### src/rtl/program_loader.sv
// ---------------------------------------------------------------------------
// program_loader
//
// Front end of the accumulator CPU.  Collects the program as a byte stream
// from the UART receiver, pairs the bytes into 16-bit instruction words
// (little-endian: first byte is bits [7:0] and holds the opcode), and writes
// the words into program memory from address 0 upward.  Loading ends when a
// HLT word has been written or when the last memory address has been
// filled.  After that the CPU is released through cpu_en.
//
// Ports
//   clk        : system clock, rising edge
//   Clear      : asynchronous active-high reset
//   rx_data    : received byte, meaningful only while rx_done is high
//   rx_done    : single-cycle strobe marking a new byte on rx_data
//   pm_we      : program memory write enable, one cycle per word
//   pm_addr    : program memory write address
//   pm_wdata   : instruction word being written
//   cpu_en     : high once loading is complete, held until Clear
//   load_done  : one-cycle pulse on the first cycle of DONE
//   overflow   : sticky, memory filled without seeing a HLT word
//   word_count : number of words written so far (0 .. 2^ADDR_W)
// ---------------------------------------------------------------------------
module program_loader #(
    parameter int         ADDR_W     = 11,
    parameter int         DATA_W     = 16,
    parameter logic [4:0] HLT_OPCODE = 5'b00000
) (
    input  logic              clk,
    input  logic              Clear,
    input  logic [7:0]        rx_data,
    input  logic              rx_done,
    output logic              pm_we,
    output logic [ADDR_W-1:0] pm_addr,
    output logic [DATA_W-1:0] pm_wdata,
    output logic              cpu_en,
    output logic              load_done,
    output logic              overflow,
    output logic [ADDR_W:0]   word_count
);

    typedef enum logic [1:0] {
        LOW   = 2'd0,
        HIGH  = 2'd1,
        WRITE = 2'd2,
        DONE  = 2'd3
    } state_t;

    state_t     state;
    logic [7:0] low_byte;

    // Termination tests for the word currently being written.  A HLT word
    // takes priority over a full memory, so a HLT written into the last
    // address is a clean finish rather than an overflow.
    logic is_hlt;
    logic mem_full;

    always_comb begin
        is_hlt   = (pm_wdata[4:0] == HLT_OPCODE);
        mem_full = (pm_addr == {ADDR_W{1'b1}});
    end

    // Loader FSM with all outputs registered.  pm_we and load_done are
    // pulses: they default low every cycle and are raised only on the
    // transition into WRITE or DONE respectively.  In WRITE a new strobe is
    // taken as the next low byte so a sender running flat out loses nothing;
    // when the word in WRITE ends the load, that byte is simply dropped.
    always_ff @(posedge clk or posedge Clear) begin
        if (Clear) begin
            state      <= LOW;
            low_byte   <= '0;
            pm_we      <= 1'b0;
            pm_addr    <= '0;
            pm_wdata   <= '0;
            cpu_en     <= 1'b0;
            load_done  <= 1'b0;
            overflow   <= 1'b0;
            word_count <= '0;
        end else begin
            pm_we     <= 1'b0;
            load_done <= 1'b0;

            case (state)
                LOW: begin
                    if (rx_done) begin
                        low_byte <= rx_data;
                        state    <= HIGH;
                    end
                end

                HIGH: begin
                    if (rx_done) begin
                        pm_wdata <= DATA_W'({rx_data, low_byte});
                        pm_we    <= 1'b1;
                        state    <= WRITE;
                    end
                end

                WRITE: begin
                    word_count <= word_count + (ADDR_W+1)'(1);
                    if (is_hlt || mem_full) begin
                        state     <= DONE;
                        cpu_en    <= 1'b1;
                        load_done <= 1'b1;
                        if (!is_hlt) begin
                            overflow <= 1'b1;
                        end
                    end else begin
                        pm_addr <= pm_addr + ADDR_W'(1);
                        if (rx_done) begin
                            low_byte <= rx_data;
                            state    <= HIGH;
                        end else begin
                            state <= LOW;
                        end
                    end
                end

                DONE: begin
                    state <= DONE;
                end

                default: begin
                    state <= LOW;
                end
            endcase
        end
    end

endmodule

### config.mk
export PLATFORM = asap7
export DESIGN_NAME = program_loader
export DESIGN_NICKNAME = d
export VERILOG_FILES = /design/src/rtl/program_loader.sv
export SDC_FILE = /design/constraint.sdc
export NUM_CORES = 1
export LEC_CHECK = 0
export BUFFER_PORTS_ARGS = -buffer_cell BUFx2_ASAP7_75t_R
export CORE_ASPECT_RATIO = 2
export CORE_MARGIN = 2
export CORE_UTILIZATION = 55
export CORNER = BC
export DETAILED_ROUTE_END_ITERATION = 10
export GPL_TIMING_DRIVEN = 0
export HOLD_SLACK_MARGIN = 15.0
export PLACE_DENSITY = 0.84
export SLEW_MARGIN = 20
export SYNTH_ARGS = -nofsm -noshare
export SYNTH_HDL_FRONTEND = slang
export SYNTH_SLANG_ARGS = --single-unit
### constraint.sdc
# times in ps, capacitances in fF
create_clock -name clk -period 316 [get_ports clk]
set_clock_uncertainty 10 [all_clocks]
set_input_delay 31.6 -clock clk [delete_from_list [all_inputs] [get_ports clk]]
set_output_delay 31.6 -clock clk [all_outputs]
set_load 0.5 [all_outputs]
---- Word level (Yosys, flattened, before mapping) ----
Index checks and enable logic that the tools add are counted.
word-level totals
  register bits after elaboration ......... 53
  output and inout port bits .............. 43
cells by class
  add/subtract/negate cells ............... 2
  equality and inequality tests ........... 7
  multiplexer cells ....................... 12
  bitwise logic cells ..................... 2
  reduce and logical (&&, ||, !) cells .... 10
operators by type and width
  kind                     count
  $mux W8                  2
  $pmux W8 S2              1
  $add A12 B1 Y12 const B  1
  $add A11 B1 Y11 const B  1
  $eq A11 B11 Y1 const B   1
  $reduce_and A2 Y1        5
  $pmux W2 S4              1
  $mux W2                  3
  $ne A2 B2 Y1 const B     3
  $logic_not A5 Y1         1
  $mux W1                  5
  $eq A2 B2 Y1 const B     2
  $reduce_and A3 Y1        1
  $eq A2 B1 Y1 const B     1
  $logic_not A2 Y1         1
  $not A1 Y1               2
  $reduce_bool A2 Y1       1
  $logic_or A1 B1 Y1       1

---- Depth between registers and ports, before layout ----
Gate-level depths: netlist of run 1.
  word-level depth ........................ 4
  depth in mapped cells ................... 7

---- Least setup slack after synthesis of run 1 ----
No wires, ideal clock.
  kind .................................... reg2reg
  start ................................... reg state[1]
  end ..................................... reg pm_wdata[0]
  library setup time ...................... 14.7 ps
  arrival time ............................ 167.1 ps
  slack ................................... 124.2 ps
  stages on the path, launching flop included .. 8
  period minus slack after synthesis ...... 191.8 ps
  cells stage by stage .................... DFFASRHQNx1 > INVx1 > OR3x1 > BUFx3 > INVx3 > BUFx2 > NAND2x1 > OA21x2
between the ends
  cells in the longest elaborated chain, start to end .. 2
RTL lines
  what                         line  RTL
  start: declaration           49    state_t state;
  start signal: assignment     70    state <= LOW;
  start signal: assignment     87    state <= HIGH;
  start signal: assignment     95    state <= WRITE;
  $eq A2 B1 Y1                 83    case (state)
  $reduce_and A2 Y1 (no line)  n/a
  end signal: assignment       93    pm_wdata <= DATA_W'({rx_data, low_byte});
  end: declaration             35    output logic [DATA_W-1:0] pm_wdata,
No other way between the ends.
A chain may end at the register's enable or synchronous reset.

---- Final worst setup path of run 1 ----
Same ends and word-level chain as after synthesis.

==> flow_summary.toml, run 1 <==
[outcome]
status = "complete, no violations"

[power_and_ir_drop]
p_comb_share_pct = 41.6
switching_share_pct = 32.7
pwr-share-clk_pct = 14.1
p_leak_nw = 22.8
ir_drop_mv = 12.1
switching_power_mw = 0.303
power.internal_mw = 0.624
sequentialPowerShare_pct = 44.3
powerDensity_nw_per_um2 = 19500

[setup_path]
reg2reg_slack_ps = 98
r2r-start = "state[1]$_DFFE_PP0P_"
required_ps = 337
end_kind = "flip-flop"
ff2ff_path_depth = 7
crit_type = "reg -> reg"
critPathMaxFanout = 10
cp.arrival_ps = 239
reg2reg_to = "pm_wdata[0]$_DFFE_PP0P_"
start_kind = "flip-flop"

[die]
dieArea_um2 = 151
die_w_um = 9.76
die_h_um = 15.5
rows = 42
ios = 54
core-area_um2 = 64.3
start_util_pct = 56.7

[timing]
maxSlewHeadroom_pct = 43.8
fin_crit_sh_pct = 69.0
setup_viol = 0
slew_violations = 0
hold_ws_ps = 15.8
fin_tns_setup_ps = 0
fin_crit_ps = 218
rsz0062_at_grt = "false"
clock.fmax_ghz = 4.59
tightest_slew_ps = 180
finalHoldViolCount = 0

[min_path]
holdPathEnd = "low_byte[7]$_DFFE_PP0P_"
worstHoldStart = "rx_data[7]"
min_path_type = "in -> reg"
min_path_cells = 4

[global_route]
grt_pass1_vias = 2386
grt_use_m2_pct = 10.9
grt_use_total_pct = 5.81
grt.m4_usage_pct = 2.66
grt_overflow = 0
grt_max_degree = 54
use_m3_pct = 12.6
busiest_layer = "M3"
grt_pass1_wl_um = 1170

[placed_design]
gp_congestion = 0.530
dp.final_hpwl_um = 536
portBuffers = 53
placedCellCount = 421

[cts]
cts_tree = "done"
cts_resized = 0
cts_root_buf = "BUFx4"
ctsHoldBuffers = 24
h-tree-depth = 2
numCtsBuffers = 5
cts_num_sinks = 53
clk_pin_slew_ps = 20
insertion_delay_ps = 44
post-cts-setup-buffers = 0
cts_buffer_depth = 2

[drt]
first_pass_iters = 2
drtIter0Drc = 63
totalWireLength_um = 716
via_count = 2518
drtAntennaViolNets = 0
drc = 0
routedWlPerCell_um = 1.58
vias_per_cell = 5.56

[finish]
diodes = 0
final_cell_mix = "BUFx2 (82), DFFASRHQNx1 (53), TIEHIx1 (53)"
stdcell_count = 453
area_growth_pct = 30.7
seqCellArea_um2 = 20.1
fill_cells = 312
layout_commonest_cell = "BUFx2"
drive_above_1_share_pct = 41.7
nNetsFinal = 380
multi_input_area_um2 = 13.6

[logic_synthesis]
synth_seq_area_share_pct = 55.1
synth_area_um2 = 36.5
yosys.area.top_type = "DFFASRHQNx1"
synth_top_area_share_pct = 55.1
syn_area_per_cell_um2 = 0.157
yosys.cell_types.count = 24
ys_seq_elements = 53
syn_inst = 232
synth_area_leaders = "DFFASRHQNx1 (55%), XNOR2x2 (7.0%), INVx1 (5.6%)"
yosysWarnings = 1

[flow_run]
drv_cap = 0
==> power groups by stage <==
| stage | Sequential [mW] | Combinational (mW) | Clock [mW] |
|---|---|---|---|
| after global placement | 0.417 | 0.357 | 0 |
| after detailed placement | 0.418 | 0.363 | 0 |
| after global routing | 0.416 | 0.408 | 0.139 |
| after CTS | 0.411 | 0.388 | 0.132 |
| after floorplan | 0.410 | 0.269 | 0 |
| final | 0.411 | 0.386 | 0.130 |
==> routing by layer <==
metal / vias up / wire (µm) / part of all wire, %
M3: 156 / 378 / 53
M1: 949 / - / -
M5: 0 / 25 / 3.5
M7: - / 0 / 0
M2: 1387 / 233 / 33
M4: 26 / 78 / 11
M6: 0 / 0 / 0
==> cell families (layout without fill, tap and decap cells) <==
kind of cell | count (synthesis) | count (layout) | synth area share, %
AND/OR/NAND/NOR | 71 | 71 | 18.5
AO/OA/AOI/OAI | 32 | 32 | 10.3
other | 1 | 53 | 0.120
XOR/XNOR | 19 | 19 | 8.47
flip-flops | 53 | 53 | 55.1
buffers and inverters | 56 | 141 | 7.55
==> critical path, cell delays in order (launching register included) <==
cell and delay (ps):
DFFASRHQNx1 57, INVx1 27, OR3x1 17, BUFx3 20
INVx3 13, BUFx2 28, NAND2x1 12, OA21x2 17
==> Yosys cell counts <==
master / count
AND2x2: 4
AND3x1: 2
AND4x2: 1
AND5x1: 1
AOI21x1: 2
BUFx2: 3
BUFx3: 4
DFFASRHQNx1: 53
INVx1: 47
INVx2: 1
INVx3: 1
NAND2x1: 18
NOR2x1: 2
NOR3x1: 3
OA21x2: 17
OA22x2: 9
OAI21x1: 4
OR2x2: 12
OR3x1: 13
OR4x1: 12
OR5x1: 3
TIEHIx1: 1
XNOR2x1: 3
XNOR2x2: 16
==> per-stage QoR <==
stage               worst slack (ps)  area, µm²  power, mW  utilization (%)
detailed placement               105       45.1      0.781             70.1
CTS                             99.8       47.6      0.931             74.0
finish                          98.0       47.7      0.927             74.1
global route                    93.1       47.7      0.963             74.1
floorplan                        124       38.8      0.680                -
global placement                 107       45.1      0.774             70.1
==> area by class of cell <==
cell class              instances  share of cell area, %
clock buffers                   7                   1.59
repair buffers                 78                   11.9
well taps                      84                   5.14
inverters                      49                   4.62
tie cells                      53                   4.86
plain buffers                   7                   1.19
flip-flops and latches         53                   42.2
multi-input cells             122                   28.5
==> flip-flops by register name (all words and copies together) (netlist names), 2 cells and up <==
signal / cells
low_byte: 8
pm_wdata: 16
pm_addr: 11
state: 2
word_count: 12
==> worst max-delay path by stage <==
stage	to	cells after the start	startpoint
2_1_floorplan	pm_wdata[0]$_DFFE_PP0P_	7	state[1]$_DFFE_PP0P_
3_3_place_gp	pm_wdata[1]$_DFFE_PP0P_	7	state[1]$_DFFE_PP0P_
3_5_place_dp	pm_wdata[9]$_DFFE_PP0P_	6	state[1]$_DFFE_PP0P_
4_1_cts	pm_wdata[0]$_DFFE_PP0P_	7	state[1]$_DFFE_PP0P_
5_1_grt	pm_wdata[0]$_DFFE_PP0P_	7	state[1]$_DFFE_PP0P_
6_report	pm_wdata[0]$_DFFE_PP0P_	7	state[1]$_DFFE_PP0P_
Note: power is estimated with default switching activity, not from simulation.
==> run 2: changes to the inputs <==
--- a/config.mk
+++ b/config.mk
@@ -5,15 +5,16 @@
 export SDC_FILE = /design/constraint.sdc
 export NUM_CORES = 1
 export LEC_CHECK = 0
+export ABC_AREA = 1
 export BUFFER_PORTS_ARGS = -buffer_cell BUFx2_ASAP7_75t_R
 export CORE_ASPECT_RATIO = 2
 export CORE_MARGIN = 2
-export CORE_UTILIZATION = 55
+export CORE_UTILIZATION = 51
 export CORNER = BC
 export DETAILED_ROUTE_END_ITERATION = 10
 export GPL_TIMING_DRIVEN = 0
 export HOLD_SLACK_MARGIN = 15.0
-export PLACE_DENSITY = 0.84
+export PLACE_DENSITY = 0.82
 export SLEW_MARGIN = 20
 export SYNTH_ARGS = -nofsm -noshare
 export SYNTH_HDL_FRONTEND = slang
==> constraint.sdc (replaced) <==
# times in ps, capacitances in fF
create_clock -name clk -period 180 [get_ports clk]
set_clock_uncertainty 10 [all_clocks]
set_input_delay 18 -clock clk [delete_from_list [all_inputs] [get_ports clk]]
set_output_delay 18 -clock clk [all_outputs]
set_load 0.5 [all_outputs]
==> run 2 against run 1 <==
  * The run now ends with negative setup slack unresolved
  * Non-clock buffer count is 59 higher
  * Area after synthesis up 3.0%
  * Total power increased by 120%
  * Via count up 11%
  * Sequential share of layout area fell by 5.9 points
  * Fmax is 12% higher
  * Combinational power grew to 2.6 times the previous value
  * Die area up 7.3%
  * Worst hold slack better by 6.6 ps
  * Clock power rose by 120%
  * Highest routed layer unchanged
==> flow_summary.toml, run 2 <==
[outcome]
status = "finished, violations left"
violations = "negative setup slack"

[logic_synthesis]
ys_seq_elements = 53
synth_async_sr_flop_share_pct = 100
yosys.cell_types.count = 21
yosysWarnings = 1
synthFlopType = "DFFASRHQNx1"
synth_seq_area_share_pct = 53.5
synth_top_area_share_pct = 53.5
syn_inst = 255
yosysMostFrequentCell = "INVx1"
synth_common_cells = "INVx1 (66), DFFASRHQNx1 (53), NOR2x1 (28)"
synth_area_leaders = "DFFASRHQNx1 (53%), INVx1 (7.7%), XOR2x2 (7.7%)"
synth_area_um2 = 37.6
yosys.area.top_type = "DFFASRHQNx1"
syn_area_per_cell_um2 = 0.147

[setup_path]
crit_top_cell = "OAI21x1"
critPathSlowestCell = "DFFASRHQNx1"
critPathMaxFanout = 5
crit_family = "compound AO/OA/AOI/OAI gates"
required_ps = 210
path_buf_inv = 2
crit_path_max_incr_delay_ps = 47
start_kind = "flip-flop"
cp.arrival_ps = 224
end_kind = "flip-flop"
crit_chain = "NOR2x1, NAND2x1, NOR2x2, AOI21x1, BUFx3, OAI21x1, BUFx3, OAI21x1, OAI21x1"
crit_type = "reg -> reg"

[power_and_ir_drop]
p_leak_nw = 27.8
powerDensity_nw_per_um2 = 36300
ir_drop_mv = 7.02

[die]
die_h_um = 16.1
die_w_um = 10.1
rows = 44
dieArea_um2 = 162
ios = 54
start_util_pct = 52.7
core-area_um2 = 71.2

[cts]
numCtsBuffers = 5
cts_num_sinks = 53
cts_buffer_depth = 2
cts_root_buf = "BUFx4"
insertion_delay_ps = 45
clk_pin_slew_ps = 21
cts_tree = "done"
h-tree-depth = 2

[timing]
clock.fmax_ghz = 5.14
fin_crit_ps = 194
fin_tns_setup_ps = -195
rsz0062_at_grt = "true"
tightest_slew_ps = 79.1
maxSlewHeadroom_pct = 75.3
setup_ws_ps = -14.4
finalHoldViolCount = 0
slew_violations = 0
fin_crit_sh_pct = 108
setup_viol = 21

[placed_design]
gp_congestion = 0.542
dp.final_hpwl_um = 556
placed_area_um2 = 46.7
portBuffers = 53

[finish]
largest_register = "pm_wdata"
final_cell_mix = "BUFx2 (102), INVx1 (64), DFFASRHQNx1 (53), TIEHIx1 (53), BUFx3 (36)"
diodes = 0
final_area_um2 = 55.4
reg.largest.list = "pm_wdata: 16 flops, word_count: 12 flops, pm_addr: 11 flops"
fill_cells = 338
nNetsFinal = 465
largest_reg_flops = 16
drive_above_1_share_pct = 42.9
layout_commonest_cell = "BUFx2"
area_growth_pct = 47.5

[global_route]
grt_use_total_pct = 6.26
grt_pass1_vias = 2734
grt_overflow = 0
grt_max_degree = 30
grt_pass1_wl_um = 1310

[drt]
routedWlPerCell_um = 1.50
m2_length_um = 235
drtIter0Drc = 64
drc = 0
wl_m4_um = 60
vias_per_cell = 5.15
totalWireLength_um = 814
first_pass_iters = 4
drtAntennaViolNets = 0
route.m3.wl_um = 486
via_count = 2797

[flow_run]
drv_cap = 0

[min_path]
min_path_type = "in -> reg"
[run 2: cell count changes after synthesis, sizes merged, moves of 9 or more]
cell,previous run,this run
OR3,13,0
AO21,0,22
OA21,17,4
OR2,12,1
INV,49,68
OA22,9,0
XNOR2,19,0
OR4,12,0
OAI21,4,19
XOR2,0,18
NOR2,2,30
[run 2: tightest hold or removal path: stages]
cell,delay [ps]
BUFx2,10
BUFx2,13
BUFx2,13
BUFx2,18
OA21x2,18
[run 2: worst paths after layout]
kind,start,endpoint,slack [ps],depth (start not counted)
max,pm_addr[4]$_DFFE_PP0P_,low_byte[5]$_DFFE_PP0P_,-14,9
min,rx_done,state[0]$_DFFE_PP0P_,22,5
max reg2reg,pm_addr[4]$_DFFE_PP0P_,low_byte[5]$_DFFE_PP0P_,-14,9
min reg2reg,cpu_en$_DFFE_PP0P_,cpu_en$_DFFE_PP0P_,27,1
max in group asynchronous,Clear,pm_addr[1]$_DFFE_PP0P_,96,7
min in group asynchronous,Clear,pm_wdata[12]$_DFFE_PP0P_,24,7
[run 2: repair_timing]
action / 4_1_cts / 5_1_grt
setup endpoints to repair: 42 / 37
hold buffers: 48 / 0
pin swaps: 16 / 11
setup buffers: 26 / 11
gates cloned: 1 / 0
gates resized for setup: 13 / 4
endpoints found under the hold margin: 46 / 0
[run 2: power by group]
part / leakage, nW / total [mW] / switching [mW] / internal (mW)
registers: 5.86 / 0.719 / 0.113 / 0.605
clock network: 0.902 / 0.290 / 0.145 / 0.145
logic: 21.0 / 1.00 / 0.476 / 0.525
[run 2: routing by layer]
metal / GRT usage (%) / up-vias / part of all wire, %
M3: 14.9 / 129 / 60
M7: 0 / - / 0
M4: 2.40 / 37 / 7.4
M6: 0 / 0 / 0
M1: - / 1097 / -
M5: 2.10 / 0 / 3.8
M2: 10.6 / 1534 / 29
[run 2: through the flow]
stage | setup slack (ps) | hold WS [ps] | power [mW] | std cells | util [%]
after floorplan | -24.2 | 8.60 | 1.29 | 307 | -
after global placement | -38.1 | 22.0 | 1.48 | 448 | 65.1
after detailed placement | -41.8 | 22.4 | 1.50 | 449 | 65.5
after CTS | -13.2 | 19.9 | 1.96 | 532 | 76.3
after global routing | -20.4 | 21.6 | 2.08 | 543 | 77.8
final | -14.4 | 22.4 | 2.01 | 543 | 77.8
[run 2: kinds of logic after synthesis]
group	Yosys count	share of synthesized area (%)
compound gates	47	12.7
simple gates	64	17.1
buf+inv	72	8.85
xor+xnor	18	7.69
other cells	1	0.116
flops	53	53.5
[run 2: layout make-up]
cell class	count	area (µm²)	share of cell area [%]
Tap cell	88	2.57	4.63
Sequential cell	53	20.1	36.3
Multi-Input combinational cell	129	14.7	26.5
Tie cell	53	2.32	4.18
Timing Repair Buffer	140	11.2	20.2
Clock buffer	7	0.977	1.76
Buffer	4	0.423	0.763
Clock inverter	1	0.0875	0.158
Inverter	68	3.06	5.53
==> run 3: changes to the inputs <==
--- a/config.mk
+++ b/config.mk
@@ -12,9 +12,11 @@
 export CORE_UTILIZATION = 51
 export CORNER = BC
 export DETAILED_ROUTE_END_ITERATION = 10
+export GPL_ROUTABILITY_DRIVEN = 1
 export GPL_TIMING_DRIVEN = 0
 export HOLD_SLACK_MARGIN = 15.0
 export PLACE_DENSITY = 0.82
+export RECOVER_POWER = 25
 export SLEW_MARGIN = 20
 export SYNTH_ARGS = -nofsm -noshare
 export SYNTH_HDL_FRONTEND = slang
==> run 3 against run 2 <==
  * The run still ends with negative setup slack unresolved
  * First-iteration DRC count down 14%
  * Total power down 0.12%
  * Sequential power about the same
  * Clock power about the same
  * Global-route usage unchanged
  * Flip-flop and latch count unchanged
  * Largest power group unchanged
  * Highest routed layer unchanged
==> flow_summary.toml, run 3 (synthesis gave the netlist of run 2 again) <==
[cts]
insertion_delay_ps = 45
h-tree-depth = 2
clk_pin_slew_ps = 21
cts_tree = "done"
cts_num_sinks = 53
numCtsBuffers = 5
cts_root_buf = "BUFx4"
cts_buffer_depth = 2

[power_and_ir_drop]
power.internal_mw = 1.27
switching_share_pct = 36.6
total_power_mw = 2.01
sequentialPowerShare_pct = 35.8
p_comb_share_pct = 49.7
pwr-share-clk_pct = 14.5
ir_drop_mv = 7.01
powerDensity_nw_per_um2 = 36400
p_leak_nw = 27.5
switching_power_mw = 0.734

[setup_path]
crit_top_cell = "OAI21x1"
r2r-start = "pm_addr[4]$_DFFE_PP0P_"
ff2ff_path_depth = 9
crit_chain = "NOR2x1, NAND2x1, NOR2x2, AOI21x1, BUFx3, OAI21x1, BUFx3, OAI21x1, OAI21x1"
startpoint = "pm_addr[4]$_DFFE_PP0P_"
crit_path_max_incr_delay_ps = 47
crit_family = "compound AO/OA/AOI/OAI gates"
path_depth = 9
critPathCapture = "low_byte[5]$_DFFE_PP0P_"
reg2reg_slack_ps = -14
required_ps = 210
critPathMaxFanout = 5
critPathSlowestCell = "DFFASRHQNx1"
start_kind = "flip-flop"
end_kind = "flip-flop"
crit_type = "reg -> reg"
path_buf_inv = 2
cp.arrival_ps = 224
reg2reg_to = "low_byte[5]$_DFFE_PP0P_"

[finish]
drive_above_1_share_pct = 42.6
largest_reg_flops = 16
layout_commonest_cell = "BUFx2"
nNetsFinal = 465
area_growth_pct = 46.8
largest_register = "pm_wdata"
reg.largest.list = "pm_wdata: 16 flops, word_count: 12 flops, pm_addr: 11 flops"
diodes = 0
final_cell_mix = "BUFx2 (103), INVx1 (65), DFFASRHQNx1 (53), TIEHIx1 (53), BUFx3 (36)"
fin_util_pct = 77.4
final_area_um2 = 55.1
stdcell_count = 543

[timing]
maxSlewHeadroom_pct = 70.0
hold_ws_ps = 22.4
rsz0062_at_grt = "true"
fin_crit_ps = 194
clock.fmax_ghz = 5.14
setup_viol = 21
finalHoldViolCount = 0
setup_ws_ps = -14.4
tightest_slew_ps = 95.9
fin_tns_setup_ps = -195
slew_violations = 0
fin_crit_sh_pct = 108

[die]
rows = 44
start_util_pct = 52.7
core-area_um2 = 71.2
ios = 54
die_w_um = 10.1
dieArea_um2 = 162
die_h_um = 16.1

[drt]
via_count = 2795
first_pass_iters = 4
drc = 0
totalWireLength_um = 814
route.m3.wl_um = 486
vias_per_cell = 5.15
drtAntennaViolNets = 0
m2_length_um = 236
routedWlPerCell_um = 1.50
drtIter0Drc = 55
routed.top_layer = "M5"
wl_m4_um = 60

[min_path]
min_path_type = "in -> reg"

[global_route]
grt_pass1_wl_um = 1310
grt_use_total_pct = 6.26
grt_max_degree = 30
grt_pass1_vias = 2734
grt_overflow = 0

[outcome]
violations = "negative setup slack"
status = "finished, violations left"

[flow_run]
drv_cap = 0

[placed_design]
placed_area_um2 = 46.7
placedCellCount = 449
preCtsSetupSlack_ps = -41.8
portBuffers = 53
dp.final_hpwl_um = 556
gp_congestion = 0.542
## run 3: power by group through the flow
stage                     sequential [mW]  clock [mW]  combinational, mW
after detailed placement            0.761           0              0.736
after global placement              0.758           0              0.723
final                               0.719       0.290              0.999
after floorplan                     0.747           0              0.542
after CTS                           0.718       0.292              0.950
after global routing                0.727       0.305               1.05
## run 3: worst min path at each step
stage,slack (ps),to,startpoint,cells after the start
finish,22,state[0]$_DFFE_PP0P_,rx_done,5
global route,22,state[0]$_DFFE_PP0P_,rx_done,5
CTS,20,state[0]$_DFFE_PP0P_,rx_done,5
detailed placement,22,low_byte[7]$_DFFE_PP0P_,rx_data[7],3
global placement,22,low_byte[4]$_DFFE_PP0P_,rx_data[4],3
floorplan,9,low_byte[0]$_DFFE_PP0P_,rx_data[0],2
## run 3: final cells by class
cell class              count  area (µm²)
flip-flops and latches     53        20.1
fillers                   340        16.1
multi-input cells         129        14.7
repair buffers            140        10.9
inverters                  68        3.05
well taps                  88        2.57
tie cells                  53        2.32
clock buffers               7       0.977
plain buffers               4       0.423
clock inverters             1      0.0875
## run 3: repair_timing
item                                   CTS  global route
setup endpoints to repair               42            37
setup buffers                           26            11
gates resized for setup                 13             4
hold buffers                            48             0
endpoints found under the hold margin   46             0
cloned                                   1             0
pin swaps                               16            11
## run 3: tightest hold or removal path, delay by kind of cell
family,cells,cell delay [ps]
buffers and inverters,4,54
AOI/OAI and AO/OA,1,18
## run 3: routing by layer
metal | global-route usage, % | vias up
M1 | - | 1097
M2 | 10.6 | 1532
M3 | 14.9 | 129
M4 | 2.40 | 37
M5 | 2.10 | 0
M6 | 0 | 0
M7 | 0 | -
